### src/rtl/alu_unit_if.sv
// Bus between the control unit and the ALU. The control side drives the request.
// The ALU side returns the registered result, the status flags and the accumulator write strobe.
interface alu_unit_if;
  logic       start;
  logic [2:0] op;
  logic [7:0] a;
  logic [7:0] b;
  logic [7:0] result;
  logic       acc_write;
  logic       busy;
  logic       carry;
  logic       zero;

  modport master (
    output start, op, a, b,
    input  result, acc_write, busy, carry, zero
  );

  modport slave (
    input  start, op, a, b,
    output result, acc_write, busy, carry, zero
  );
endinterface

### src/rtl/alu_unit.sv
// Sequential 8-bit ALU feeding the accumulator. Logic, add/sub and shift ops take one cycle.
// Multiply is an 8-iteration shift-add with a busy handshake.
module alu_unit (
  input  logic     clk,
  input  logic     rst,
  alu_unit_if.slave bus
);

  typedef enum logic {S_IDLE, S_MUL} state_e;

  localparam logic [2:0] OP_ADD = 3'b000;
  localparam logic [2:0] OP_SUB = 3'b001;
  localparam logic [2:0] OP_AND = 3'b010;
  localparam logic [2:0] OP_OR  = 3'b011;
  localparam logic [2:0] OP_XOR = 3'b100;
  localparam logic [2:0] OP_SHL = 3'b101;
  localparam logic [2:0] OP_SHR = 3'b110;
  localparam logic [2:0] OP_MUL = 3'b111;

  state_e      state_q,     state_d;
  logic [7:0]  result_q,    result_d;
  logic        carry_q,     carry_d;
  logic        zero_q,      zero_d;
  logic        acc_write_q, acc_write_d;
  logic [15:0] mcand_q,     mcand_d;
  logic [7:0]  mplier_q,    mplier_d;
  logic [15:0] product_q,   product_d;
  logic [2:0]  count_q,     count_d;

  logic [8:0]  alu_res;     // {carry, result} for single-cycle ops
  logic [15:0] prod_next;

  always_comb begin
    // NOTE: every always_comb output gets a default first so no path can infer a latch.
    alu_res = '0;
    unique case (bus.op)
      OP_ADD: alu_res = {1'b0, bus.a} + {1'b0, bus.b};
      OP_SUB: alu_res = {1'b0, bus.a} - {1'b0, bus.b};  // bit 8 is the borrow
      OP_AND: alu_res = {1'b0, bus.a & bus.b};
      OP_OR:  alu_res = {1'b0, bus.a | bus.b};
      OP_XOR: alu_res = {1'b0, bus.a ^ bus.b};
      OP_SHL: alu_res = {bus.a[7], bus.a[6:0], 1'b0};
      OP_SHR: alu_res = {bus.a[0], 1'b0, bus.a[7:1]};
      OP_MUL: alu_res = '0;
    endcase
  end

  assign prod_next = product_q + (mplier_q[0] ? mcand_q : 16'h0000);

  always_comb begin
    state_d     = state_q;
    result_d    = result_q;
    carry_d     = carry_q;
    zero_d      = zero_q;
    acc_write_d = 1'b0;
    mcand_d     = mcand_q;
    mplier_d    = mplier_q;
    product_d   = product_q;
    count_d     = count_q;

    unique case (state_q)
      S_IDLE: begin
        if (bus.start) begin
          if (bus.op == OP_MUL) begin
            mcand_d   = {8'h00, bus.a};
            mplier_d  = bus.b;
            product_d = '0;
            count_d   = '0;
            state_d   = S_MUL;
          end else begin
            result_d    = alu_res[7:0];
            carry_d     = alu_res[8];
            zero_d      = (alu_res[7:0] == 8'h00);
            acc_write_d = 1'b1;
          end
        end
      end
      S_MUL: begin
        product_d = prod_next;
        mcand_d   = {mcand_q[14:0], 1'b0};
        mplier_d  = {1'b0, mplier_q[7:1]};
        count_d   = count_q + 3'd1;
        // The eighth iteration publishes straight from the adder output.
        if (count_q == 3'd7) begin
          result_d    = prod_next[7:0];
          carry_d     = |prod_next[15:8];
          zero_d      = (prod_next[7:0] == 8'h00);
          acc_write_d = 1'b1;
          state_d     = S_IDLE;
        end
      end
    endcase
  end

  // NOTE: sequential state uses non-blocking assignments only, so every flop samples pre-edge values.
  always_ff @(posedge clk) begin
    if (rst) begin
      // NOTE: the multiplier working registers are reset too, so an aborted multiply leaves no residue.
      state_q     <= S_IDLE;
      result_q    <= '0;
      carry_q     <= 1'b0;
      zero_q      <= 1'b0;
      acc_write_q <= 1'b0;
      mcand_q     <= '0;
      mplier_q    <= '0;
      product_q   <= '0;
      count_q     <= '0;
    end else begin
      state_q     <= state_d;
      result_q    <= result_d;
      carry_q     <= carry_d;
      zero_q      <= zero_d;
      acc_write_q <= acc_write_d;
      mcand_q     <= mcand_d;
      mplier_q    <= mplier_d;
      product_q   <= product_d;
      count_q     <= count_d;
    end
  end

  assign bus.result    = result_q;
  assign bus.carry     = carry_q;
  assign bus.zero      = zero_q;
  assign bus.acc_write = acc_write_q;
  assign bus.busy      = (state_q == S_MUL);

endmodule

### src/flat_wrapper.sv
// flat-port wrapper written by rule: the top's interface ports become plain ports
module alu_unit_flat 
  (clk, rst, bus_start, bus_op, bus_a, bus_b, bus_result, bus_acc_write, bus_busy, bus_carry, bus_zero);
  alu_unit_if bus_i ();
  input  logic clk;
  input  logic rst;
  input wire logic [$bits(bus_i.start)-1:0] bus_start;
  input wire logic [$bits(bus_i.op)-1:0] bus_op;
  input wire logic [$bits(bus_i.a)-1:0] bus_a;
  input wire logic [$bits(bus_i.b)-1:0] bus_b;
  output wire logic [$bits(bus_i.result)-1:0] bus_result;
  output wire logic [$bits(bus_i.acc_write)-1:0] bus_acc_write;
  output wire logic [$bits(bus_i.busy)-1:0] bus_busy;
  output wire logic [$bits(bus_i.carry)-1:0] bus_carry;
  output wire logic [$bits(bus_i.zero)-1:0] bus_zero;
  assign bus_i.start = bus_start;
  assign bus_i.op = bus_op;
  assign bus_i.a = bus_a;
  assign bus_i.b = bus_b;
  assign bus_result = bus_i.result;
  assign bus_acc_write = bus_i.acc_write;
  assign bus_busy = bus_i.busy;
  assign bus_carry = bus_i.carry;
  assign bus_zero = bus_i.zero;
  alu_unit u_core (.clk(clk), .rst(rst), .bus(bus_i));
endmodule
### config.mk
export PLATFORM = ihp-sg13g2
export DESIGN_NAME = alu_unit_flat
export DESIGN_NICKNAME = d
export VERILOG_FILES = /design/src/rtl/alu_unit_if.sv /design/src/rtl/alu_unit.sv /design/src/flat_wrapper.sv
export SDC_FILE = /design/constraint.sdc
export NUM_CORES = 1
export LEC_CHECK = 0
export BUFFER_PORTS_ARGS = -buffer_cell sg13g2_buf_2
export CAP_MARGIN = 20
export CORE_MARGIN = 22
export CORE_UTILIZATION = 42
export CTS_BUF_LIST = sg13g2_buf_8
export CTS_CLUSTER_DIAMETER = 100
export CTS_CLUSTER_SIZE = 8
export DETAILED_ROUTE_END_ITERATION = 12
export PLACE_DENSITY = 0.57
export REMOVE_ABC_BUFFERS = 1
export SLEW_MARGIN = 40
export SYNTH_ARGS = -nofsm -noshare
export SYNTH_HDL_FRONTEND = slang
export SYNTH_SLANG_ARGS = --single-unit
export TNS_END_PERCENT = 5
### constraint.sdc
create_clock -name clk -period 2.8 [get_ports clk]
set_input_delay 0.56 -clock clk [delete_from_list [all_inputs] [get_ports clk]]
set_output_delay 0.56 -clock clk [all_outputs]
set_load 0.02 [all_outputs]
Yosys cells after proc, flatten, opt, wreduce, memory -nomap -nowiden
Cells that the tools add are included.

cells by class
  multiplexer cells = 34
  bitwise operators = 4
  add/subtract/negate cells = 4
  reductions and logical operators = 6
  equal/unequal tests = 12

operators by type and width
  cell                                                                   count
  16-bit 2-to-1 mux                                                      5
  9-bit case mux with 8 select lines                                     1
  16-bit case mux with 2 select lines                                    2
  8-bit 2-to-1 mux                                                       5
  8-bit case mux with 2 select lines                                     2
  16-bit adder                                                           1
  8-bit logical NOT                                                      2
  3-bit equality test, second input constant                             5
  1-bit 2-to-1 mux                                                       12
  8-bit by 8-bit adder with 9-bit output                                 1
  8-bit by 8-bit subtractor with 9-bit output                            1
  8-bit bitwise AND                                                      1
  8-bit OR                                                               1
  1-bit case mux with 2 select lines                                     4
  8-bit OR reduction                                                     1
  8-bit XOR                                                              1
  3-bit by 2-bit equality test with 1-bit output, second input constant  2
  3-bit 2-to-1 mux                                                       2
  2-bit inequality test, second input constant                           3
  3-bit case mux with 2 select lines                                     1
  3-bit by 1-bit adder with 3-bit output, second input constant          1
  3-bit by 1-bit equality test with 1-bit output, second input constant  1
  3-bit logical NOT                                                      1
  3-bit AND reduction                                                    1
  other kinds (3)                                                        3

storage, ports and cells
  register bits after elaboration = 55
  bits of input ports = 22

Depth between registers and ports, before layout
Gate-level depths: netlist (run 1).

  depth after elaboration = 6
  mapped depth = 13
  gate-level depth less buffers = 10

Worst setup path after synthesis (run 1)
No wires, ideal clock.

  path type = in2reg
  start = input port bus_op[2]
  end = register u_core.result_q[5], in the netlist u_core.bus.result[5]
  path buffers = 3
  data required time = 2662 ps
  arrival = 1954 ps
  setup slack = 708 ps
  cell stages on the path = 13
  setup time = 138 ps
  cells stage by stage = buf_4 -> or2_1 -> buf_4 -> o21ai_1 -> a221oi_1 -> a221oi_1 -> a21o_1 -> buf_2 -> or4_1 -> nand4_1 -> o21ai_1 -> nand2b_1 -> a221oi_1

between the ends
  word-level cells in the longest chain between the ends = 5
  elaborated cells between the ends (all ways) = 14
  those cells by class = eq/ne: 8; mux: 4; reduce/logical: 2

RTL lines
  what                                         RTL line                        source
  start, declared                              flat_wrapper.sv:8               input wire logic [$bits(bus_i.op)-1:0] bus_op;
  3-bit equality test (tied with other cells)  alu_unit.sv:36, alu_unit.sv:64
  9-bit case mux with 8 select lines           alu_unit.sv:36                  unique case (bus.op)
  8-bit 2-to-1 mux                             alu_unit.sv:64                  if (bus.op == OP_MUL) begin
  8-bit 2-to-1 mux                             alu_unit.sv:63                  if (bus.start) begin
  8-bit case mux with 2 select lines           alu_unit.sv:61                  unique case (state_q)
  end signal, assigned                         alu_unit.sv:110                 result_q <= result_d;
  end, declared                                alu_unit.sv:21                  logic [7:0] result_q, result_d;

Parallel ways exist; a longest one is shown, timed or not. The select of a mux whose other input is x is not followed.
A chain may end at the register's enable or synchronous reset.

Final worst setup path (run 1)
  start = input port bus_op[0]
  end = register u_core.result_q[7], in the netlist u_core.bus.result[7]

The elaborated chain is that of the path after synthesis.

==> results of run 1 <==
[critical path, cell delays in order]
cell      delay, ns
buf_2          0.10
buf_1          0.17
buf_1          0.21
nand2_1        0.21
a22oi_1        0.12
a22oi_1        0.14
a221oi_1       0.31
nor2_1         0.16
and3_1         0.12
nor4_1         0.16
nand2b_1       0.11
o21ai_1        0.05
[area by class of cell]
| cell class | count | area, µm² |
|---|---|---|
| clock inverter | 1 | 5.44 |
| fill | 1455 | 12700 |
| inverter | 33 | 181 |
| multi-input combinational | 622 | 6040 |
| sequential | 55 | 2690 |
| clock buffer | 9 | 212 |
| tie | 55 | 399 |
| timing repair buffer | 110 | 860 |
[how the worst max path moves through the flow]
stage | startpoint | endpoint
finish | bus_op[0] | u_core.bus.result[7]
global route | bus_b[1] | u_core.bus.result[7]
CTS | bus_op[1] | u_core.bus.result[7]
detailed placement | bus_op[1] | u_core.bus.result[7]
global placement | bus_op[1] | u_core.bus.zero
floorplan | u_core.bus.busy | u_core.bus.zero
[registers in the layout (all words and copies together) (netlist names)]
register and cells:
u_core.count_q 3, u_core.bus.result 8, u_core.bus.busy 1, u_core.product_q 16, u_core.mplier_q 8, u_core.mcand_q 16, u_core.bus.zero 1, u_core.bus.acc_write 1
u_core.bus.carry 1
[power by group]
group	switching [mW]	internal [mW]
clock	0.194	0.238
sequential	0.00951	1.09
combinational	0.182	0.0979
[layer usage]
| metal | part of all wire | vias up | wire length (µm) |
|---|---|---|---|
| Metal5 | 0 | - | 0 |
| Metal4 | 0.048 | 0 | 1040 |
| Metal3 | 0.42 | 214 | 9270 |
| Metal2 | 0.53 | 2659 | 11600 |
| Metal1 | - | 2935 | - |
[Yosys cell counts, types with 11 or more instances]
library cell  number
a22oi_1           36
a221oi_1          25
a21o_1            22
nor2b_1           17
nor2_1            94
a21oi_1           81
xnor2_1           37
nand3_1           28
o21ai_1           75
nor3_1            31
dfrbpq_1          55
nand2_1           87
and2_1            14
inv_1             32
nor4_1            11
buf_1             56
[cells by family after synthesis]
logic type | synth area share
flip-flops | 0.274
other | 0.000739
AO/OA/AOI/OAI | 0.249
XOR/XNOR | 0.0695
buffers and inverters | 0.110
multiplexers | 0.00739
AND/OR/NAND/NOR | 0.289
==> impl_metrics.tcl, run 1 <==
set metrics [dict create \
    yosys.area.top_type "dfrbpq_1" \
    grt_antenna_before_repair 0 \
    hp-start "u_core.bus.result[7]" \
    drive_gt1_frac 0.0531 \
    critPathMaxFanout 8 \
    clock_sinks 55 \
    min_path_type "register to register" \
    period_share 0.847 \
    syn_to_final_growth_pct 5.84 \
    ys_types 35 \
    overflow 0 \
    initial_core_util 0.426 \
    tns_ns 0 \
    finalWorstSetupSlack_ns 0.429 \
    relSlewSlack 0.835 \
    die_area_um2 38800 \
    avgViaCountPerCell 6.56 \
    r2r-end "u_core.bus.carry" \
    drt_iter0_markers 467 \
    setup.worst_path.start_class "input port" \
    portBuffers 33 \
    cts_buffers 9 \
    taps 0 \
    cp.required_ns 2.86 \
    grt_util_metal4 0.00287 \
    track_usage 0.0749 \
    pre_cts_ws_ns 0.269 \
    synth_seq_cells 55 \
    fin_util 0.450 \
    power_mw 1.81 \
    drv_fanout 0 \
    drt_pass1_iterations 4 \
    clockRootBuffer "buf_8" \
    die_w_um 197 \
    fmax_mhz 422 \
    drc 0 \
    place_inst 875 \
    finalHoldViolations 0 \
    layout_common_cells "nor2_1, nand2_1, a21oi_1" \
    synth_area_per_cell_um2 12.4 \
    place_hpwl_um 17600 \
    p_leak_nw 822 \
    nNetsFinal 908 \
    wl_per_cell_um 24.7 \
    grt_use_metal3 0.113 \
    vias 5808 \
    cts_setup_buffers 0 \
    grt_busiest_layer "Metal2" \
    power.density_nw_per_um2 174 \
    drt-total-wl_um 21900 \
    reg2reg_slack_ns 0.53 \
    grt_start_max_net_pins 9 \
    syn_inst 795 \
    vdd.ir_drop.worst_mv 5.82 \
    layout_commonest_cell "nor2_1" \
    status "finished clean" \
    antennaDiodeCount 0 \
    holdPathStages 2 \
    yosys.area.top_type_share 0.274 \
    fin_area_um2 10400 \
    whs_ns 0.302 \
    r2r_cells 12 \
    ctsHoldBuffers 0 \
    fp-row-count 40 \
    clock_latency_ns 0.18 \
    worst_slew_pin_slew_ns 0.415 \
    crit_type "input port to register" \
    ys_dominant_reg_cell "dfrbpq_1" \
    yosys-top-cells-area "dfrbpq_1, a21oi_1, nor2_1, o21ai_1, nand2_1" \
    critPathCaptureType "register" \
    rsz0062_at_grt "no" \
    r2r-start "u_core.mplier_q[0]" \
    grt_pass1_vias 5454 \
    worst_ep_arrival_time_ns 2.43 \
    fin_crit_ns 2.37 \
    ctsResizeCount 0 \
    maxSlewViolCount 0 \
    clkTransAtPathRegs_ns 0.03 \
    die_h_um 197 \
    max-clock-path-buffers 2 \
    gp_congestion 0.505 \
    dpl_cell_area_um2 10200 \
    finClkSkew_ns 0.00479 \
    htreeDepth 3 \
    ant_nets 0 \
    cts_tree "done" \
    setup_violations 0 \
    ys_warn_count 1 \
    grt_pass1_wl_um 34700 \
    coreArea_um2 23100 \
    fin_cells 885 \
    maxCapViolations 0 \
    synth_area_um2 9820 \
    metal2_usage 0.194 \
    ys_seq_area_frac 0.274 \
    ios 34 \
    whs_endpoint "u_core.bus.result[7]" \
]
Note: power is estimated with default switching activity, not from simulation.
==> inputs of run 2 (changes only) <==
--- a/config.mk
+++ b/config.mk
@@ -5,6 +5,7 @@
 export SDC_FILE = /design/constraint.sdc
 export NUM_CORES = 1
 export LEC_CHECK = 0
+export ABC_AREA = 1
 export BUFFER_PORTS_ARGS = -buffer_cell sg13g2_buf_2
 export CAP_MARGIN = 20
 export CORE_MARGIN = 22
@@ -13,7 +14,7 @@
 export CTS_CLUSTER_DIAMETER = 100
 export CTS_CLUSTER_SIZE = 8
 export DETAILED_ROUTE_END_ITERATION = 12
-export PLACE_DENSITY = 0.57
+export PLACE_DENSITY = 0.59
 export REMOVE_ABC_BUFFERS = 1
 export SLEW_MARGIN = 40
 export SYNTH_ARGS = -nofsm -noshare
==> constraint.sdc (replaced) <==
create_clock -name clk -period 2.2 [get_ports clk]
set_input_delay 0.44 -clock clk [delete_from_list [all_inputs] [get_ports clk]]
set_output_delay 0.44 -clock clk [all_outputs]
set_load 0.02 [all_outputs]
==> run 2 against run 1 <==
  * Global-route usage fell by 0.83 points
  * Register-to-register slack lost 0.30 ns
  * Via count down 35%
  * Clock skew shrank 0.0020 ns
  * Worst hold slack worse by 0.013 ns
  * Non-clock buffer count down 32
  * Critical endpoint is now u_core.bus.carry
==> impl_metrics.tcl, run 2 <==
set metrics [dict create \
    ant_nets 0 \
    vdd.ir_drop.worst_mv 10.9 \
    die_area_um2 30200 \
    clkTransAtPathRegs_ns 0.03 \
    relSlewSlack 0.800 \
    fin_util 0.487 \
    cts_buffers 9 \
    finalWorstSetupSlack_ns 0.171 \
    yosys-top-cells-area "dfrbpq_1, nand2_1, a21oi_1, inv_1, nor2_1" \
    place_inst 653 \
    power_frac_comb 0.122 \
    clockRootBuffer "buf_8" \
    grt_antenna_before_repair 0 \
    path_buf_inv 1 \
    ys_seq_area_frac 0.381 \
    yosys.area.top_type "dfrbpq_1" \
    yosysMostFrequentCell "nand2_1" \
    portBuffers 33 \
    nNetsFinal 686 \
    maxSlewViolCount 0 \
    ys_warn_count 1 \
    wl_metal3_um 6020 \
    wl_metal2_um 7750 \
    coreArea_um2 16700 \
    syn_inst 546 \
    status "finished clean" \
    drt_pass1_iterations 4 \
    drv_fanout 0 \
    fin_crit_ns 2.03 \
    worst_slew_pin_slew_ns 0.502 \
    drt-total-wl_um 14500 \
    drc 0 \
    ios 34 \
    period_share 0.922 \
    fillers 1073 \
    layout_commonest_cell "nand2_1" \
    setup.worst_path.start_class "input port" \
    setup_violations 0 \
    ys_dominant_reg_cell "dfrbpq_1" \
    power_frac_clock 0.249 \
    synth_area_um2 7070 \
    max-clock-path-buffers 2 \
    p_sw_mw 0.440 \
    critPathMaxFanout 5 \
    clock_latency_ns 0.18 \
    dpl_cell_area_um2 7880 \
    syn_to_final_growth_pct 14.6 \
    pre_cts_ws_ns 0.00591 \
    seqPwrFrac 0.628 \
    slowest_stage "nor2b_2" \
    crit_path_cell_trace "buf_2, nor2_2, nand2_2, nand2_2, xnor2_1, nand2_1, a21oi_2, a21oi_2, nand2_2, nand2_2, nand2_2, nand2_2, nand2_2, nand2_2, nand2_2, nand2_2, nand2_2, nand2_1, xnor2_1, nand2_1, a21oi_1, nor2b_2, nor2b_2, nor2b_2" \
    cpMostUsedCell "nand2_2" \
    top_regs "u_core.mcand_q (16), u_core.product_q (16)" \
    wl_per_cell_um 21.8 \
    fmax_mhz 493 \
    worst_ep_arrival_time_ns 2.09 \
    fin_cells 663 \
    synth_common_cells "nand2_1, inv_1, a21oi_1" \
    crit_family "simple AND/OR/NAND/NOR gates" \
    synth_area_per_cell_um2 13.0 \
    wl_metal4_um 692 \
    finalHoldViolations 0 \
    seq_area_um2 2690 \
    initial_core_util 0.425 \
    yosys.area.top_type_share 0.381 \
    whs_ns 0.289 \
    drive_gt1_frac 0.128 \
    layout_common_cells "nand2_1, inv_1, a21oi_1" \
    crit_type "input port to register" \
    clock_sinks 55 \
    switching_share 0.197 \
    place_hpwl_um 11800 \
    avgViaCountPerCell 5.70 \
    cts_tree "done" \
    min_path_type "register to register" \
    die_w_um 174 \
    vias 3777 \
    multi_input_area_um2 3760 \
    power.density_nw_per_um2 275 \
    rsz0062_at_grt "yes" \
    maxCapViolations 0 \
    track_usage 0.0666 \
    htreeDepth 3 \
    intPower_mw 1.79 \
    finClkSkew_ns 0.00281 \
    gp_congestion 0.499 \
    grt_pass1_vias 3893 \
    p_leak_nw 553 \
    critPathCaptureType "register" \
    reg2reg_slack_ns 0.23 \
    taps 0 \
    overflow 0 \
    grt_start_max_net_pins 9 \
    max_stage_delay_ns 0.14 \
    synth_seq_cells 55 \
    grt_pass1_wl_um 23600 \
    drt_iter0_markers 155 \
    die_h_um 174 \
    ys_types 32 \
    antennaDiodeCount 0 \
    cp.required_ns 2.26 \
    fin_area_um2 8100 \
    fp-row-count 34 \
]
-- run 2: cell count changes in the layout (fill, tap and decap cells not counted), sizes merged, moves of 20 or more --
cell   before  now
o21ai      75   35
buf       119   87
nor2       94   48
a21oi      81   60
a21o       22    2
inv        34   70
-- run 2: power groups by stage --
| stage | Clock [mW] | Combinational, mW | Sequential (mW) |
|---|---|---|---|
| after global routing | 0.603 | 0.307 | 1.40 |
| after detailed placement | 0 | 0.272 | 1.42 |
| after CTS | 0.575 | 0.274 | 1.40 |
| final | 0.556 | 0.273 | 1.40 |
| after global placement | 0 | 0.271 | 1.42 |
| after floorplan | 0 | 0.153 | 1.42 |
-- run 2: cell type report --
cell class                      instances  area share
Clock buffer                            9      0.0262
Clock inverter                          1    0.000672
Inverter                               69      0.0466
Multi-Input combinational cell        396       0.464
Sequential cell                        55       0.332
Tie cell                               55      0.0493
Timing Repair Buffer                   78      0.0806
-- run 2: per-stage QoR --
| step | total power, mW | TNS, ns |
|---|---|---|
| after CTS | 2.25 | 0 |
| after global placement | 1.69 | 0 |
| after floorplan | 1.58 | 0 |
| after detailed placement | 1.69 | 0 |
| after global routing | 2.31 | -0.000421 |
| final | 2.23 | 0 |
-- run 2: path summary, 6_finish.rpt --
kind	cells past startpoint	endpoint	start
worst min register to register	2	u_core.count_q[2]	u_core.count_q[2]
worst max-delay path	24	u_core.bus.carry	bus_op[2]
worst max register to register	21	u_core.bus.carry	u_core.mplier_q[0]
worst min-delay path	2	u_core.count_q[2]	u_core.count_q[2]
-- run 2: repair_timing --
action	CTS	global route
hold endpoints to repair	0	0
setup buffers	0	0
gates resized for setup	0	2
hold buffers	0	0
endpoints found under the setup margin	0	2
-- run 2: kinds of logic after synthesis --
group | after synthesis | synth area share
AND/OR/NAND/NOR | 233 | 0.282
AO/OA/AOI/OAI | 135 | 0.192
buffers and inverters | 94 | 0.0857
flip-flops | 55 | 0.381
XOR/XNOR | 28 | 0.0575
other | 1 | 0.00103
-- run 2: worst reg2reg max path: cells and delay by family, from the launching register on --
| family | cells | stage delay [ns] |
|---|---|---|
| flops | 1 | 0.23 |
| simple gates | 19 | 1.35 |
| xor+xnor | 1 | 0.10 |
| compound gates | 1 | 0.18 |
-- run 2: routing by layer --
layer / track usage / part of all wire / vias to the layer above
Metal1: - / - / 2033
Metal2: 0.173 / 0.54 / 1647
Metal3: 0.100 / 0.42 / 95
Metal4: 0.00224 / 0.048 / 2
Metal5: 0 / 0.00028 / -
==> inputs of run 3 (changes only) <==
--- a/config.mk
+++ b/config.mk
@@ -5,7 +5,6 @@
 export SDC_FILE = /design/constraint.sdc
 export NUM_CORES = 1
 export LEC_CHECK = 0
-export ABC_AREA = 1
 export BUFFER_PORTS_ARGS = -buffer_cell sg13g2_buf_2
 export CAP_MARGIN = 20
 export CORE_MARGIN = 22
@@ -14,7 +13,7 @@
 export CTS_CLUSTER_DIAMETER = 100
 export CTS_CLUSTER_SIZE = 8
 export DETAILED_ROUTE_END_ITERATION = 12
-export PLACE_DENSITY = 0.59
+export PLACE_DENSITY = 0.57
 export REMOVE_ABC_BUFFERS = 1
 export SLEW_MARGIN = 40
 export SYNTH_ARGS = -nofsm -noshare
==> run 3 against run 2 <==
  * Clock power decreased by 1%
  * Global-route usage increased by 1.2 points
  * Sequential cell count unchanged
  * Setup slack got worse by 0.090 ns
  * Sequential share of layout area decreased by 8.1 points
  * Wire length increased by 56%
  * Critical path depth decreased by 12
  * Worst hold slack improved by 0.0088 ns
  * Core utilization decreased by 2.2 points
==> impl_metrics.tcl, run 3 (synthesis gave the netlist of run 1 again) <==
set metrics [dict create \
    period_share 0.963 \
    grt_pass1_wl_um 36200 \
    portBuffers 33 \
    status "finished clean" \
    finClkSkew_ns 0.00338 \
    clock_latency_ns 0.18 \
    max-clock-path-buffers 2 \
    wl_metal3_um 9220 \
    maxCapViolations 0 \
    r2r-end "u_core.bus.carry" \
    taps 0 \
    seqPwrFrac 0.602 \
    wl_metal4_um 1330 \
    htreeDepth 3 \
    setup_violations 0 \
    finalWorstSetupSlack_ns 0.0816 \
    holdPathStages 2 \
    layout_commonest_cell "buf_1" \
    cts_tree "done" \
    ios 34 \
    wl_metal2_um 12000 \
    clkTransAtPathRegs_ns 0.03 \
    p_sw_mw 0.495 \
    drc 0 \
    vias 5874 \
    route.top_layer_used "Metal4" \
    track_usage 0.0783 \
    reg2reg_slack_ns 0.13 \
    whs_ns 0.297 \
    finalHoldViolations 0 \
    clockRootBuffer "buf_8" \
    drt_pass1_iterations 5 \
    syn_to_final_growth_pct 9.12 \
    initial_core_util 0.426 \
    ctsHoldBuffers 0 \
    avgViaCountPerCell 6.34 \
    grt_antenna_before_repair 0 \
    power_frac_comb 0.160 \
    vdd.ir_drop.worst_mv 3.24 \
    min_path_type "register to register" \
    multi_input_area_um2 6060 \
    gp_congestion 0.505 \
    antennaDiodeCount 0 \
    wl_per_cell_um 24.4 \
    die_area_um2 38800 \
    cts_buffers 9 \
    worstSetupStartpoint "bus_op[1]" \
    fp-row-count 40 \
    pre_cts_ws_ns -0.0595 \
    whs_endpoint "u_core.bus.result[7]" \
    r2r-start "u_core.mplier_q[0]" \
    die_w_um 197 \
    maxSlewViolCount 0 \
    nNetsFinal 949 \
    crit_type "input port to register" \
    place_inst 912 \
    seq_area_um2 2690 \
    power_frac_clock 0.238 \
    fin_crit_ns 2.12 \
    drt_iter0_markers 417 \
    r2r_cells 12 \
    fmax_mhz 472 \
    place_hpwl_um 18100 \
    critPathMaxFanout 5 \
    worst_ep_arrival_time_ns 2.17 \
    drive_gt1_frac 0.0594 \
    top_regs "u_core.mcand_q (16), u_core.product_q (16)" \
    layout_common_cells "buf_1, nor2_1, nand2_1" \
    clock_sinks 55 \
    worst_slew_pin_slew_ns 0.289 \
    p_leak_nw 799 \
    critPathCaptureType "register" \
    intPower_mw 1.82 \
    relSlewSlack 0.885 \
    tns_ns 0 \
    drv_fanout 0 \
    die_h_um 197 \
    fillers 1468 \
    coreArea_um2 23100 \
    drt-total-wl_um 22600 \
    grt_pass1_vias 5785 \
    ant_nets 0 \
    fin_cells 926 \
    overflow 0 \
    hp-start "u_core.bus.result[7]" \
    power.density_nw_per_um2 216 \
    switching_share 0.214 \
    cp.required_ns 2.25 \
    grt_start_max_net_pins 9 \
    power_mw 2.32 \
    setup.worst_path.start_class "input port" \
]
run 3: how the worst max path moves through the flow:
stage	end	depth (start not counted)
after floorplan	u_core.bus.zero	9
after global placement	u_core.bus.zero	12
after detailed placement	u_core.bus.zero	13
after CTS	u_core.bus.carry	12
after global routing	u_core.bus.carry	12
final	u_core.bus.zero	12
run 3: repair_timing:
| item | 4_1_cts | 5_1_grt |
|---|---|---|
| setup endpoints to repair | 0 | 2 |
| resized for setup | 0 | 2 |
| endpoints found under the hold margin | 0 | 0 |
| setup buffers | 0 | 4 |
run 3: critical path, stage by stage:
cell	delay [ns]
buf_2	0.08
or2_1	0.14
o21ai_1	0.15
a221oi_1	0.15
a221oi_1	0.24
buf_1	0.14
a21o_1	0.17
or4_1	0.12
nand4_1	0.13
o21ai_1	0.19
nand2b_1	0.12
o21ai_1	0.09
run 3: through the flow:
| stage | cell area [µm²] | util |
|---|---|---|
| 3_5_place_dp | 10500 | 0.453 |
| 5_1_grt | 10700 | 0.464 |
| 2_1_floorplan | 9320 | - |
| 6_report | 10700 | 0.464 |
| 3_3_place_gp | 10500 | 0.453 |
| 4_1_cts | 10700 | 0.463 |
run 3: metal layers:
layer | vias to the layer above | GRT usage
Metal4 | 0 | 0.00540
Metal1 | 3017 | -
Metal3 | 193 | 0.114
Metal2 | 2664 | 0.204
Metal5 | - | 0
run 3: power groups by stage:
stage / Combinational, mW / Sequential, mW / Clock [mW]
after floorplan: 0.191 / 1.42 / 0
after global placement: 0.363 / 1.41 / 0
after detailed placement: 0.367 / 1.41 / 0
after CTS: 0.368 / 1.40 / 0.566
after global routing: 0.415 / 1.40 / 0.598
final: 0.371 / 1.40 / 0.550
run 3: final cells by class:
class,count,share of cell area
multi-input combinational,622,0.565
sequential,55,0.251
timing repair buffer,151,0.109
tie,55,0.0372
clock buffer,9,0.0198
inverter,33,0.0169
clock inverter,1,0.000508
